### config.mk
export PLATFORM = ihp-sg13g2
export DESIGN_NAME = fpu_cmp
export DESIGN_NICKNAME = d
export VERILOG_FILES = /design/src/rtl/fpu_cmp.sv
export SDC_FILE = /design/constraint.sdc
export NUM_CORES = 1
export LEC_CHECK = 0
export BUFFER_PORTS_ARGS = -buffer_cell sg13g2_buf_2
export CORE_ASPECT_RATIO = 1.1
export CORE_MARGIN = 20
export CORE_UTILIZATION = 36
export CTS_CLUSTER_SIZE = 6
export DETAILED_ROUTE_END_ITERATION = 10
export GPL_ROUTABILITY_DRIVEN = 0
export PLACE_DENSITY = 0.51
export SLEW_MARGIN = 20
export SYNTH_ARGS = -nofsm -noshare
export SYNTH_HDL_FRONTEND = slang
export SYNTH_SLANG_ARGS = --single-unit
### constraint.sdc
create_clock -name clk_i -period 4.25 [get_ports clk_i]
set_clock_uncertainty 0.05 [all_clocks]
set_input_delay 0.2125 -clock clk_i [delete_from_list [all_inputs] [get_ports clk_i]]
set_output_delay 0.2125 -clock clk_i [all_outputs]
set_load 0.005 [all_outputs]
### src/rtl/fpu_cmp.sv
// fpu_cmp: RISC-V F/D sign-injection, min/max and compare unit.
//
// Accepts one FSGNJ/FSGNJN/FSGNJX, FMIN/FMAX or FLE/FLT/FEQ instruction
// (single or double) at a time. The result appears two cycles after the
// op is presented and is held until the issuer moves on.
//
// Ports:
//   clk_i        clock, all state updates on the rising edge
//   reset_i      synchronous active-high reset
//   fpuEnable_i  unit enable; when low instr_i is ignored
//   instr_i      RISC-V instruction, held by the issuer until busy_o drops
//   rs1_i        operand A (single values live in [31:0], box in [63:32])
//   rs2_i        operand B
//   busy_o       op accepted or in flight, result not yet valid
//   fflags_o     {NV,DZ,OF,UF,NX}, valid once busy_o drops after an op
//   fpuOut_o     result, valid once busy_o drops after an op
//
// Build option:
//   FPU_CMP_NANBOX_EN  when defined, single operands whose upper word is not
//                      all ones read as the canonical quiet NaN, and single
//                      FP results are boxed with ffffffff. When undefined the
//                      upper word of single operands is ignored and single
//                      FP results carry zero in [63:32].
module fpu_cmp (
    input  logic        clk_i,
    input  logic        reset_i,
    input  logic        fpuEnable_i,
    input  logic [31:0] instr_i,
    input  logic [63:0] rs1_i,
    input  logic [63:0] rs2_i,
    output logic        busy_o,
    output logic [4:0]  fflags_o,
    output logic [63:0] fpuOut_o
);

    localparam logic [6:0]  OpFp       = 7'b1010011;
    localparam logic [4:0]  FuncSgnj   = 5'b00100;
    localparam logic [4:0]  FuncMinMax = 5'b00101;
    localparam logic [4:0]  FuncCmp    = 5'b10100;
    localparam logic [31:0] CanonS     = 32'h7fc0_0000;
    localparam logic [63:0] CanonD     = 64'h7ff8_0000_0000_0000;
`ifdef FPU_CMP_NANBOX_EN
    localparam logic [31:0] BoxHi      = 32'hffff_ffff;
`else
    localparam logic [31:0] BoxHi      = 32'h0000_0000;
`endif

    typedef enum logic [1:0] {IDLE, EXEC, DONE} state_t;

    typedef struct packed {
        logic        sign;
        logic [62:0] mag;
        logic        isNan;
        logic        isSnan;
        logic [63:0] bits;
    } operand_t;

    // An op is ours when it is an OP-FP instruction in S or D format with one
    // of the sign-injection, min/max or compare function codes.
    function automatic logic isSupported(input logic [31:0] instr);
        logic funcOk;
        case (instr[31:27])
            FuncSgnj:   funcOk = (instr[14:12] <= 3'd2);
            FuncMinMax: funcOk = (instr[14:12] <= 3'd1);
            FuncCmp:    funcOk = (instr[14:12] <= 3'd2);
            default:    funcOk = 1'b0;
        endcase
        return (instr[6:0] == OpFp) && !instr[26] && funcOk;
    endfunction

    // Splits an operand into sign and magnitude so that both formats can be
    // ordered with one integer comparison; single values are right-aligned.
    function automatic operand_t unpackOperand(input logic [63:0] raw, input logic isDouble);
        operand_t op;
        logic [31:0] word;
        op = '0;
        if (isDouble) begin
            op.sign   = raw[63];
            op.mag    = raw[62:0];
            op.isNan  = (raw[62:52] == 11'h7ff) && (raw[51:0] != '0);
            op.isSnan = op.isNan && !raw[51];
            op.bits   = raw;
        end else begin
            word = raw[31:0];
`ifdef FPU_CMP_NANBOX_EN
            if (raw[63:32] != 32'hffff_ffff) begin
                word = CanonS;
            end
`endif
            op.sign   = word[31];
            op.mag    = {32'h0, word[30:0]};
            op.isNan  = (word[30:23] == 8'hff) && (word[22:0] != '0);
            op.isSnan = op.isNan && !word[22];
            op.bits   = {32'h0, word};
        end
        return op;
    endfunction

    state_t      state_q, state_d;
    logic [31:0] instr_q, instr_d;
    logic [63:0] rs1_q, rs1_d;
    logic [63:0] rs2_q, rs2_d;
    logic [63:0] fpuOut_q, fpuOut_d;
    logic [4:0]  fflags_q, fflags_d;

    logic        isDouble;
    operand_t    opA, opB;
    logic        orderedLt, bothZero, lessThan, equalVal, injSign, opPresented;
    logic [63:0] fpVal, result;
    logic [4:0]  resultFlags;

    // Datapath on the latched operands. orderedLt is a total order where -0
    // sorts below +0, which is what min/max need; the IEEE compares mask that
    // out with bothZero. Only NV can ever be raised by these ops.
    always_comb begin
        isDouble    = instr_q[25];
        opA         = unpackOperand(rs1_q, isDouble);
        opB         = unpackOperand(rs2_q, isDouble);
        orderedLt   = (opA.sign != opB.sign) ? opA.sign
                    : (opA.sign ? (opA.mag > opB.mag) : (opA.mag < opB.mag));
        bothZero    = (opA.mag == '0) && (opB.mag == '0);
        lessThan    = orderedLt && !bothZero;
        equalVal    = bothZero || ((opA.sign == opB.sign) && (opA.mag == opB.mag));
        injSign     = 1'b0;
        fpVal       = '0;
        result      = '0;
        resultFlags = '0;
        case (instr_q[31:27])
            FuncSgnj: begin
                case (instr_q[13:12])
                    2'b00:   injSign = opB.sign;
                    2'b01:   injSign = !opB.sign;
                    default: injSign = opA.sign ^ opB.sign;
                endcase
                fpVal = isDouble ? {injSign, opA.bits[62:0]} : {32'h0, injSign, opA.bits[30:0]};
            end
            FuncMinMax: begin
                resultFlags[4] = opA.isSnan | opB.isSnan;
                if (opA.isNan && opB.isNan) begin
                    fpVal = isDouble ? CanonD : {32'h0, CanonS};
                end else if (opA.isNan) begin
                    fpVal = opB.bits;
                end else if (opB.isNan) begin
                    fpVal = opA.bits;
                end else if (orderedLt ^ instr_q[12]) begin
                    fpVal = opA.bits;
                end else begin
                    fpVal = opB.bits;
                end
            end
            FuncCmp: begin
                if (opA.isNan || opB.isNan) begin
                    resultFlags[4] = instr_q[13] ? (opA.isSnan | opB.isSnan) : 1'b1;
                end else begin
                    case (instr_q[13:12])
                        2'b00:   result[0] = lessThan | equalVal;
                        2'b01:   result[0] = lessThan;
                        default: result[0] = equalVal;
                    endcase
                end
            end
            default: begin
                fpVal = '0;
            end
        endcase
        if (instr_q[31:27] != FuncCmp) begin
            result = isDouble ? fpVal : {BoxHi, fpVal[31:0]};
        end
    end

    // Control: IDLE latches a presented op, EXEC registers the result, DONE
    // holds it until the issuer changes the instruction or drops the enable.
    // busy_o is forced low during reset so an aborted op never looks live.
    always_comb begin
        state_d     = state_q;
        instr_d     = instr_q;
        rs1_d       = rs1_q;
        rs2_d       = rs2_q;
        fpuOut_d    = fpuOut_q;
        fflags_d    = fflags_q;
        opPresented = fpuEnable_i && isSupported(instr_i);
        busy_o      = !reset_i && opPresented && ((state_q == IDLE) || (state_q == EXEC));
        case (state_q)
            IDLE: begin
                if (opPresented) begin
                    instr_d = instr_i;
                    rs1_d   = rs1_i;
                    rs2_d   = rs2_i;
                    state_d = EXEC;
                end
            end
            EXEC: begin
                fpuOut_d = result;
                fflags_d = resultFlags;
                state_d  = DONE;
            end
            DONE: begin
                if (!fpuEnable_i || (instr_i != instr_q)) begin
                    state_d = IDLE;
                end
            end
            default: begin
                state_d = IDLE;
            end
        endcase
    end

    // State and datapath registers; reset clears everything so an aborted
    // op leaves no trace and a still-presented op is taken again from IDLE.
    always_ff @(posedge clk_i) begin
        if (reset_i) begin
            state_q  <= IDLE;
            instr_q  <= '0;
            rs1_q    <= '0;
            rs2_q    <= '0;
            fpuOut_q <= '0;
            fflags_q <= '0;
        end else begin
            state_q  <= state_d;
            instr_q  <= instr_d;
            rs1_q    <= rs1_d;
            rs2_q    <= rs2_d;
            fpuOut_q <= fpuOut_d;
            fflags_q <= fflags_d;
        end
    end

    assign fpuOut_o = fpuOut_q;
    assign fflags_o = fflags_q;

endmodule

# Word level (Yosys, flattened, before mapping)
# Index checks and enable logic that the tools add are counted.
# op_classes
order_cmp,4
eq_ne,21
muxes,24
n_bitwise,4
reduce_logical,41
# ops
op,n
64-bit two-way mux,7
130-bit two-way mux,2
64-bit one-hot mux with 2 select lines,1
63-bit zero test,2
52-bit nonzero test,2
63-bit equality test,1
63-bit > comparator,1
63-bit < comparator,1
63-bit two-way mux,1
23-bit nonzero test,2
32-bit != test,1
11-bit equality test (second input constant),2
5-bit by 3-bit equality test with 1-bit output (second input constant),4
1-bit logical AND,17
8-bit equality test (second input constant),2
5-bit equality test (second input constant),2
1-bit zero test,9
1-bit one-hot mux with 2 select lines,4
7-bit equality test (second input constant),1
1-bit two-way mux,6
2-bit one-hot mux with 3 select lines,1
5-bit != test (second input constant),1
2-bit by 1-bit equality test with 1-bit output (second input constant),2
2-bit zero test,2
12 further kinds,20
# totals
register_bits,227
in_bits,163
out_inout_bits,70
word_cells,100

# Longest topological paths before layout
# Gate-level depths: netlist (run 1).
# depth
depth_word,15
mapped_depth,16
depth_no_buf,12

# Worst setup path before layout (run 1)
# No wires, ideal clock.
# synth_path
path_type,register to register
start,reg rs2_q[28]
end,"reg fpuOut_q[39], in the netlist fpuOut_o[39]"
arrival_ns,1.992
slack_ns,2.090
path_stages_with_launch,16
path_buffers,3
synth_period_minus_slack_ns,2.160
cell_sequence,dfrbpq_1 > buf_16 > xor2_1 > nor4_2 > nand4_1 > nor4_2 > nand3_1 > o21ai_1 > a221oi_1 > o21ai_1 > buf_4 > mux2_2 > nand2_2 > buf_8 > mux2_1 > a21o_1
# synth_via
elab_chain_cells,12
# synth_rtl
item,line_no,text
from (decl),102,"logic [63:0] rs2_q, rs2_d;"
from (signal assigned),222,rs2_q <= rs2_d;
130-bit two-way mux *,77,if (isDouble) begin
63-bit < comparator / 63-bit > comparator (equally long branches),120,: (opA.sign ? (opA.mag > opB.mag) : (opA.mag < opB.mag));
1-bit two-way mux,120,
1-bit two-way mux,119,orderedLt = (opA.sign != opB.sign) ? opA.sign
1-bit bitwise XOR,145,end else if (orderedLt ^ instr_q[12]) begin
64-bit two-way mux,145,
64-bit two-way mux,143,end else if (opB.isNan) begin
64-bit two-way mux,141,end else if (opA.isNan) begin
64-bit two-way mux *,139,if (opA.isNan && opB.isNan) begin
64-bit one-hot mux with 2 select lines *,128,case (instr_q[31:27])
64-bit two-way mux *,167,"result = isDouble ? fpVal : {BoxHi, fpVal[31:0]};"
64-bit two-way mux *,166,if (instr_q[31:27] != FuncCmp) begin
to (signal assigned),223,fpuOut_q <= fpuOut_d;
to (decl),103,"logic [63:0] fpuOut_q, fpuOut_d;"
# Mark *: on every way between the ends. The rest lies on a longest branch, timed or not.
# A chain may end at the register's enable or synchronous reset.

# Worst setup path after layout (run 1)
# layout_path
start,reg rs1_q[16]
end,"reg fpuOut_q[25], in the netlist fpuOut_o[25]"
# layout_via
elab_chain_cells,12
# layout_rtl
item,line_no,text
from (decl),101,"logic [63:0] rs1_q, rs1_d;"
from (signal assigned),221,rs1_q <= rs1_d;
130-bit two-way mux *,77,
63-bit < comparator / 63-bit > comparator (equally long branches),120,
1-bit two-way mux,120,
1-bit two-way mux,119,
1-bit bitwise XOR,145,
64-bit two-way mux,145,
64-bit two-way mux,143,
64-bit two-way mux,141,
64-bit two-way mux *,139,
64-bit one-hot mux with 2 select lines *,128,
64-bit two-way mux *,167,
64-bit two-way mux *,166,
# Marked as above.

==> results of run 1 <==
area by class of cell:
class / instances / area [um^2] / area share
sequential: 227 / 11120 / 0.3779
multi-input combinational: 1195 / 11120 / 0.3779
timing repair buffer: 361 / 3161 / 0.1074
clock buffer: 49 / 2027 / 0.06888
tie: 231 / 1677 / 0.05698
inverter: 58 / 315.7 / 0.01073
clock inverter: 1 / 5.443 / 0.0001850
through the flow:
stage / hold WS [ns] / setup slack (ns) / power, mW
final: 0.03063 / 1.154 / 5.262
after global placement: 0.2234 / 1.138 / 3.035
after global routing: 0.0001701 / 0.7791 / 5.386
after CTS: 0.00008582 / 1.079 / 5.281
after detailed placement: 0.2258 / 1.101 / 3.036
after floorplan: 0.2136 / 2.090 / 2.965
cells in the final DEF, fill, tap and decap left out:
cell type and count:
dfrbpq_1 227, inv_1 59, nand2_1 385, nor4_2 2, nor2_2 1, nand2_2 2
tiehi 227, a21o_1 21, nor3_1 18, and2_1 14, dlygate4sd3_1 12, or2_1 5
buf_1 114, and4_1 5, nand4_1 40, or3_1 3, buf_16 40, nor2b_1 47
mux2_2 1, xnor2_1 46, a22oi_1 27, nand2b_1 58, buf_8 9, nand3_1 96
a221oi_1 19, and3_1 3, buf_2 234, o21ai_1 45, or2_2 3, buf_4 1
tielo 4, and4_2 2, a21oi_1 202, nor4_1 49, xor2_1 15, mux2_1 21
nor2_1 54, nand3b_1 5, or4_1 6
state kept, by name, summed over array words and instances (netlist names):
register	count
rs1_q	64
fflags_o	1
rs2_q	64
instr_q	32
state_q	2
fpuOut_o	64
power groups by stage:
stage	logic, mW	clock network [mW]	registers, mW
after detailed placement	0.118	0	2.92
final	0.126	2.24	2.90
after global routing	0.143	2.35	2.89
after floorplan	0.0471	0	2.92
after global placement	0.117	0	2.92
after CTS	0.122	2.26	2.90
worst max-delay path: stages (launching register included):
cell,delay (ns)
dfrbpq_1,0.24
nor2b_1,0.11
nor4_1,0.16
nand4_1,0.23
nor4_2,0.23
nand3_1,0.11
o21ai_1,0.15
a221oi_1,0.16
o21ai_1,0.34
nand2_2,0.11
a221oi_1,0.58
buf_1,0.29
a221oi_1,0.13
nor2_1,0.07
routing by layer:
layer | vias to the layer above | track usage
Metal1 | 6455 | -
Metal2 | 5521 | 0.2161
Metal3 | 205 | 0.1517
Metal4 | 0 | 0.0008519
Metal5 | - | 0
what timing repair did:
item / in CTS / in global routing
hold buffers: 7 / 5
hold endpoints to repair: 7 / 5
setup buffers: 0 / 0
cells in the mapped netlist, types with 14 or more instances:
master    count
a21o_1       21
a21oi_1     202
a221oi_1     19
a22oi_1      27
and2_1       14
buf_1        98
buf_2        29
buf_8        20
dfrbpq_1    227
inv_1        58
mux2_1       21
nand2_1     385
nand2b_1     58
nand3_1      96
nand4_1      40
nor2_1       54
nor2b_1      47
nor3_1       18
nor4_1       49
o21ai_1      45
xnor2_1      46
xor2_1       15
how the worst min path moves through the flow:
stage	startpoint	to	slack (ns)	cells past startpoint
floorplan	state_q[0]$_SDFFE_PP0P_	state_q[0]$_SDFFE_PP0P_	0.21	1
global placement	instr_q[14]$_SDFFE_PP0P_	instr_q[14]$_SDFFE_PP0P_	0.22	1
detailed placement	instr_q[14]$_SDFFE_PP0P_	instr_q[14]$_SDFFE_PP0P_	0.23	1
CTS	rs1_i[62]	rs1_q[62]$_SDFFE_PP0P_	0.00009	3
global route	rs1_i[39]	rs1_q[39]$_SDFFE_PP0P_	0.0002	3
finish	rs1_i[56]	rs1_q[56]$_SDFFE_PP0P_	0.03	3
kinds of logic after synthesis:
| group | synth area share |
|---|---|
| AOI/OAI and AO/OA | 0.1267 |
| DFF | 0.4580 |
| buffers and inverters | 0.08347 |
| xor gates and xnor gates | 0.03647 |
| and+or+nand+nor | 0.2782 |
| muxes | 0.01652 |
| other | 0.0005978 |
==> flow_summary.yaml, run 1 <==
die:
  dieArea_um2: 89850
  start_util: 0.3660
  die_w_um: 287.6
  core.rowCount: 71
  dieHeight_um: 312.4
  core_um2: 66340
  ioPinCount: 233
  well_tap_count: 0
sta:
  rsz0062_at_grt: "false"
  fmax_ghz: 0.3230
  tightest_slew_ns: 0.7052
  hold_viol: 0
  finalSetupViolations: 0
  drv_slew: 0
  drv_fanout: 0
  finalCritPeriodShare: 0.7285
  maxSlewHeadroom: 0.7188
  period_needed_ns: 3.096
  fin_setup_tns_ns: 0
grt:
  grt_pass1_vias: 12975
  grt_pass1_wl_um: 93950
  grt_use_total: 0.09076
  antenna_found_initial: 0
  grt_max_degree: 9
  overflow: 0
route:
  routed_wl_um: 62840
  top_layer: "Metal4"
  wl_metal3_um: 28870
  drtIter0Drc: 645
  wl_metal4_um: 1286
  vias: 12181
  wl_per_cell_um: 29.61
  first_pass_iters: 5
  postRouteAntennaNets: 0
  wl_metal2_um: 32690
  vias_per_cell: 5.740
  drc: 0
clocking:
  clkTransAtPathRegs_ns: 0.02
  clk_latency_ns: 0.31
  cts.path.max_buffers: 3
  cts_resized: 0
  cts.sink_count: 227
  cts_buffers: 47
  cts_tree: "done"
  htree_num_levels: 3
  root_buffer: "buf_8"
yosys:
  syn_area_um2: 24280
  yosysUniqueCellTypes: 39
  post-synth-top-area-cell: "dfrbpq_1"
  synth_area_leaders: "dfrbpq_1 (46%), nand2_1 (12%), a21oi_1 (7.5%)"
  ys.flop_type: "dfrbpq_1"
  synthDominantCellAreaShare: 0.4580
  synth-seq-area-share: 0.4580
  yosys_register_bits: 227
  synth_cells: 1643
  yosysWarnings: 1
  avgSynthCellArea_um2: 14.78
finish:
  fillers: 4151
  fin_util: 0.4435
  design_area_um2: 29420
  drive_gt1_frac: 0.1390
  num-nets-final: 2284
  diodes: 0
  instances_no_fill: 2122
  syn_to_final_growth_pct: 21.19
power_and_ir_drop:
  p_int_mw: 4.466
  pwr-share-seq: 0.550
  p_sw_frac: 0.1508
  peakVddDrop_v: 0.005834
  power_leakage_nw: 2430
  p_per_area_nw_per_um2: 178.8
  p_sw_mw: 0.7937
  p_comb_frac: 0.024
  clkPwrFrac: 0.426
worst_setup_path:
  endpoint: "fpuOut_o[25]$_SDFFE_PP0P_"
  startpoint_type: "flip-flop"
  reg2reg_from: "rs1_q[16]$_SDFFE_PP0P_"
  r2r_slack_ns: 1.15
  crit_fanout: 8
  timing.rr.end: "fpuOut_o[25]$_SDFFE_PP0P_"
  r2r_cells: 13
  crit_required_ns: 4.38
  startpoint: "rs1_q[16]$_SDFFE_PP0P_"
  crit_type: "flip-flop to flip-flop"
  end_kind: "flip-flop"
  cp_data_arrival_time_ns: 3.23
placement:
  hpwl_um: 50720
  portBuffers: 228
  dpl_cell_area_um2: 27200
  dp_cells: 2060
flow_run:
  cap_violations: 0
worst_hold_path:
  hold_class: "input pin to flip-flop"
run_status:
  status: "completed"
(Power assumes the default switching activity.)
==> inputs of run 2 (changes only) <==
--- a/config.mk
+++ b/config.mk
@@ -12,7 +12,7 @@
 export CTS_CLUSTER_SIZE = 6
 export DETAILED_ROUTE_END_ITERATION = 10
 export GPL_ROUTABILITY_DRIVEN = 0
-export PLACE_DENSITY = 0.51
+export PLACE_DENSITY = 0.53
 export SLEW_MARGIN = 20
 export SYNTH_ARGS = -nofsm -noshare
 export SYNTH_HDL_FRONTEND = slang
==> constraint.sdc (replaced) <==
create_clock -name clk_i -period 2.6 [get_ports clk_i]
set_clock_uncertainty 0.05 [all_clocks]
set_input_delay 0.13 -clock clk_i [delete_from_list [all_inputs] [get_ports clk_i]]
set_output_delay 0.13 -clock clk_i [all_outputs]
set_load 0.005 [all_outputs]
==> run 2 against run 1 <==
Effect of this change:
- first-iteration DRC count is 16% lower
- worst setup slack worse by 1.1 ns
- count of clock-buffer cells in the layout stayed put
- final cell count is 12% higher
- critical endpoint is now fpuOut_o[46]$_SDFFE_PP0P_
- largest power group unchanged
- highest routed layer is now Metal5
==> flow_summary.yaml, run 2 (same netlist as run 1, synthesis figures left out) <==
power_and_ir_drop:
  p_per_area_nw_per_um2: 267.2
  peakVddDrop_v: 0.007513
  fin_total_pwr_mw: 8.748
  power_leakage_nw: 2280
route:
  postRouteAntennaNets: 0
  wl_per_cell_um: 27.62
  vias: 13030
  drc: 0
  drtIter0Drc: 541
  first_pass_iters: 5
  routed_wl_um: 65390
  vias_per_cell: 5.505
die:
  core.rowCount: 71
  dieHeight_um: 312.4
  start_util: 0.3660
  dieArea_um2: 89850
  well_tap_count: 0
  die_w_um: 287.6
  core_um2: 66340
  ioPinCount: 233
clocking:
  cts.path.max_buffers: 3
  cts_tree: "done"
  clk_latency_ns: 0.32
  clkTransAtPathRegs_ns: 0.02
  htree_num_levels: 3
  cts_buffers: 47
  root_buffer: "buf_8"
  cts.sink_count: 227
sta:
  finalSetupViolations: 0
  hold_viol: 0
  drv_fanout: 0
  fmax_ghz: 0.3987
  tightest_slew_ns: 0.4962
  rsz0062_at_grt: "true"
  fin_setup_tns_ns: 0
  setup_slack_ns: 0.09158
  period_needed_ns: 2.508
  finalCritPeriodShare: 0.9648
  drv_slew: 0
  maxSlewHeadroom: 0.8021
flow_run:
  cap_violations: 0
finish:
  fillers: 3971
  diodes: 0
  drive_gt1_frac: 0.1398
  layout_common_cells: "nand2_1 (384), buf_2 (244), tiehi (227)"
  final_common_cell: "nand2_1"
  syn_to_final_growth_pct: 34.85
  num-nets-final: 2529
grt:
  grt_use_total: 0.09421
  antenna_found_initial: 0
  grt_max_degree: 9
  grt_pass1_vias: 13698
  overflow: 0
  grt_pass1_wl_um: 98160
worst_setup_path:
  cp_data_arrival_time_ns: 2.65
  cp_cell_sequence: "xor2_1 -> nor4_2 -> nand4_1 -> buf_2 -> nor4_2 -> nand3_1 -> o21ai_1 -> a221oi_1 -> o21ai_1 -> buf_2 -> nand2_2 -> a221oi_1 -> buf_2 -> buf_4 -> buf_1 -> nand3_1 -> nand3_1"
  startpoint_type: "flip-flop"
  crit_type: "flip-flop to flip-flop"
  slowest_delay_ns: 0.20
  end_kind: "flip-flop"
  crit_fanout: 8
  crit_slowest_cell: "o21ai_1"
  r2r_slack_ns: 0.09
  crit_required_ns: 2.74
placement:
  hpwl_um: 51660
  dp_slack_ns: -0.08056
  portBuffers: 228
worst_hold_path:
  hold_class: "input pin to flip-flop"
run_status:
  status: "completed"
## run 2: cell type report
| type | count | area, um^2 | area share |
|---|---|---|---|
| multi-input cells | 1195 | 11180 | 0.3415 |
| flip-flops and latches | 227 | 11120 | 0.3397 |
| repair buffers | 606 | 6414 | 0.1959 |
| clock buffers | 49 | 2027 | 0.06190 |
| tie cells | 231 | 1677 | 0.05120 |
| inverters | 58 | 315.7 | 0.009642 |
| clock inverters | 1 | 5.443 | 0.0001662 |
## run 2: worst max-delay path, delay by kind of cell, from the launching register on
family                 cells  cell delay (ns)
XOR/XNOR                   1             0.12
AND/OR/NAND/NOR            7             0.77
buffers and inverters      5             0.60
flip-flops                 1             0.18
AO/OA/AOI/OAI              4             0.65
## run 2: worst paths after layout
kind	from	end	cells after the start
worst min-delay path	instr_i[3]	state_q[0]$_SDFFE_PP0P_	4
worst max register to register	rs2_q[28]$_SDFFE_PP0P_	fpuOut_o[46]$_SDFFE_PP0P_	17
worst max-delay path	rs2_q[28]$_SDFFE_PP0P_	fpuOut_o[46]$_SDFFE_PP0P_	17
worst min register to register	instr_q[26]$_SDFFE_PP0P_	instr_q[26]$_SDFFE_PP0P_	1
## run 2: metrics by stage
stage | instance area, um^2 | utilization | cells | hold WS [ns]
after detailed placement | 28070 | 0.4230 | 2158 | 0.2264
after floorplan | 25940 | - | 1872 | 0.1904
final | 32740 | 0.4935 | 2367 | 0.05303
after CTS | 32560 | 0.4908 | 2361 | 0.01797
after global placement | 28070 | 0.4230 | 2158 | 0.2244
after global routing | 32740 | 0.4935 | 2367 | 0.04217
## run 2: layer usage
layer   vias to the layer above  track usage  wire [um]  part of all wire
Metal1                     6958            -          -                 -
Metal2                     5840       0.2269      34540              0.53
Metal3                      230       0.1528      29110              0.45
Metal4                        2     0.004023       1707             0.026
Metal5                        -            0         29           0.00044
## run 2: repair_timing
| action | CTS | global route |
|---|---|---|
| pin swaps | 1 | 11 |
| hold buffers | 149 | 0 |
| gates resized for setup | 0 | 16 |
| setup endpoints to repair | 10 | 61 |
| setup buffers | 4 | 8 |
| endpoints found under the hold margin | 148 | 0 |
## run 2: power breakdown
part / internal [mW] / total [mW] / switching, mW
Clock: 2.48 / 3.68 / 1.20
Sequential: 4.73 / 4.73 / 0.0000972
Combinational: 0.199 / 0.332 / 0.133
==> inputs of run 3 (changes only) <==
--- a/config.mk
+++ b/config.mk
@@ -12,7 +12,7 @@
 export CTS_CLUSTER_SIZE = 6
 export DETAILED_ROUTE_END_ITERATION = 10
 export GPL_ROUTABILITY_DRIVEN = 0
-export PLACE_DENSITY = 0.53
+export PLACE_DENSITY = 0.67
 export SLEW_MARGIN = 20
 export SYNTH_ARGS = -nofsm -noshare
 export SYNTH_HDL_FRONTEND = slang
==> run 3 against run 2 <==
Effect of this change:
- via count increased by 2.8%
- sequential cell count unchanged
- clock power about the same
- worst setup slack improved by 0.033 ns
- die area unchanged
- core utilization decreased by 0.18 points
- combinational power increased by 2%
- critical path type unchanged
- largest power group unchanged
==> flow_summary.yaml, run 3 (same netlist as run 1, synthesis figures left out) <==
route:
  vias_per_cell: 5.722
  first_pass_iters: 5
  postRouteAntennaNets: 0
  drtIter0Drc: 765
  vias: 13389
  drc: 0
  routed_wl_um: 64810
  wl_per_cell_um: 27.69
worst_setup_path:
  end_kind: "flip-flop"
  crit_type: "flip-flop to flip-flop"
  crit_required_ns: 2.75
  startpoint_type: "flip-flop"
  startpoint: "rs1_q[30]$_SDFFE_PP0P_"
  reg2reg_from: "rs1_q[30]$_SDFFE_PP0P_"
  cp_data_arrival_time_ns: 2.63
  crit_fanout: 8
grt:
  overflow: 0
  grt_pass1_vias: 13593
  grt_pass1_wl_um: 96310
  antenna_found_initial: 0
  grt_use_total: 0.09259
  grt_max_degree: 9
clocking:
  clkTransAtPathRegs_ns: 0.03
  cts.sink_count: 227
  root_buffer: "buf_8"
  cts_buffers: 47
  cts.path.max_buffers: 3
  cts_tree: "done"
  clk_latency_ns: 0.32
  htree_num_levels: 3
sta:
  drv_slew: 0
  period_needed_ns: 2.476
  hold_viol: 0
  finalSetupViolations: 0
  maxSlewHeadroom: 0.6889
  fmax_ghz: 0.4039
  fin_setup_tns_ns: 0
  tightest_slew_ns: 0.7801
  finalCritPeriodShare: 0.9523
  holdWs_ns: 0.08317
  drv_fanout: 0
worst_hold_path:
  hp-start: "instr_i[30]"
  hold_class: "input pin to flip-flop"
finish:
  final_common_cell: "nand2_1"
  fillers: 3868
  diodes: 0
  num-nets-final: 2502
  regArea_um2: 11130
  drive_gt1_frac: 0.1483
  syn_to_final_growth_pct: 34.36
  layout_common_cells: "nand2_1 (385), buf_2 (254), tiehi (227)"
  instances_no_fill: 2340
  fin_util: 0.4917
  multi_input_area_um2: 11150
die:
  dieArea_um2: 89850
  core_um2: 66340
  core.rowCount: 71
  start_util: 0.3660
  die_w_um: 287.6
  well_tap_count: 0
  dieHeight_um: 312.4
  ioPinCount: 233
power_and_ir_drop:
  p_comb_frac: 0.039
  clkPwrFrac: 0.419
  fin_total_pwr_mw: 8.730
  peakVddDrop_v: 0.005939
  p_int_mw: 7.410
  power_leakage_nw: 2315
  p_sw_mw: 1.318
  p_sw_frac: 0.1510
  pwr-share-seq: 0.542
  p_per_area_nw_per_um2: 267.6
placement:
  portBuffers: 228
  hpwl_um: 50990
  dp_cells: 2127
flow_run:
  cap_violations: 0
run_status:
  status: "completed"
run 3: changes by cell type in the layout (fill, tap and decap cells not counted), moves of 3 or more:
cell,before,now
buf_1,195,155
dfrbpq_2,2,7
buf_8,19,22
buf_2,244,254
dfrbpq_1,225,220
run 3: path summary, 6_finish.rpt:
check,to,slack [ns],depth (start not counted)
worst max-delay path,fpuOut_o[51]$_SDFFE_PP0P_,0.12,15
worst max register to register,fpuOut_o[51]$_SDFFE_PP0P_,0.12,15
worst min-delay path,state_q[0]$_SDFFE_PP0P_,0.08,4
worst min register to register,instr_q[14]$_SDFFE_PP0P_,0.23,1
run 3: power groups by stage:
| stage | clock, mW | sequential (mW) | combinational (mW) |
|---|---|---|---|
| after detailed placement | 0 | 4.77 | 0.193 |
| after CTS | 3.69 | 4.73 | 0.331 |
| final | 3.66 | 4.73 | 0.339 |
| after floorplan | 0 | 4.77 | 0.0769 |
| after global routing | 3.83 | 4.73 | 0.370 |
| after global placement | 0 | 4.77 | 0.190 |
run 3: cell type report:
class	count	area share
Multi-Input combinational cell	1195	0.3418
Inverter	58	0.009677
Clock inverter	1	0.0001669
Clock buffer	49	0.06212
Tie cell	231	0.05139
Timing Repair Buffer	579	0.1935
Sequential cell	227	0.3413
run 3: worst max-delay path, cell delays in order (launching register included):
cell      delay (ns)
dfrbpq_1        0.23
xnor2_1         0.11
and3_1          0.15
nand4_1         0.15
nor4_2          0.23
nand3_1         0.12
o21ai_1         0.14
a221oi_1        0.12
o21ai_1         0.17
buf_1           0.12
mux2_2          0.19
nand2_2         0.06
buf_1           0.12
buf_8           0.11
mux2_1          0.16
a21o_1          0.12
run 3: repair_timing:
action	in CTS	in global routing
gates cloned	0	0
hold buffers	148	0
gates resized for setup	4	33
setup buffers	5	11
endpoints found under the hold margin	148	0
endpoints found under the setup margin	38	64
pin swaps	3	17
run 3: layer usage:
| metal | global-route usage | vias up | routed length (um) |
|---|---|---|---|
| Metal5 | 0 | - | 48 |
| Metal3 | 0.1434 | 397 | 27770 |
| Metal4 | 0.003739 | 10 | 2958 |
| Metal1 | - | 6885 | - |
| Metal2 | 0.2317 | 6097 | 34030 |
run 3: metrics by stage:
step	cell area [um^2]	setup WS (ns)
2_1_floorplan	25940	0.4396
4_1_cts	32370	-0.007867
3_5_place_dp	27870	-0.05767
3_3_place_gp	27870	0.05229
6_report	32620	0.1241
5_1_grt	32620	-0.01568
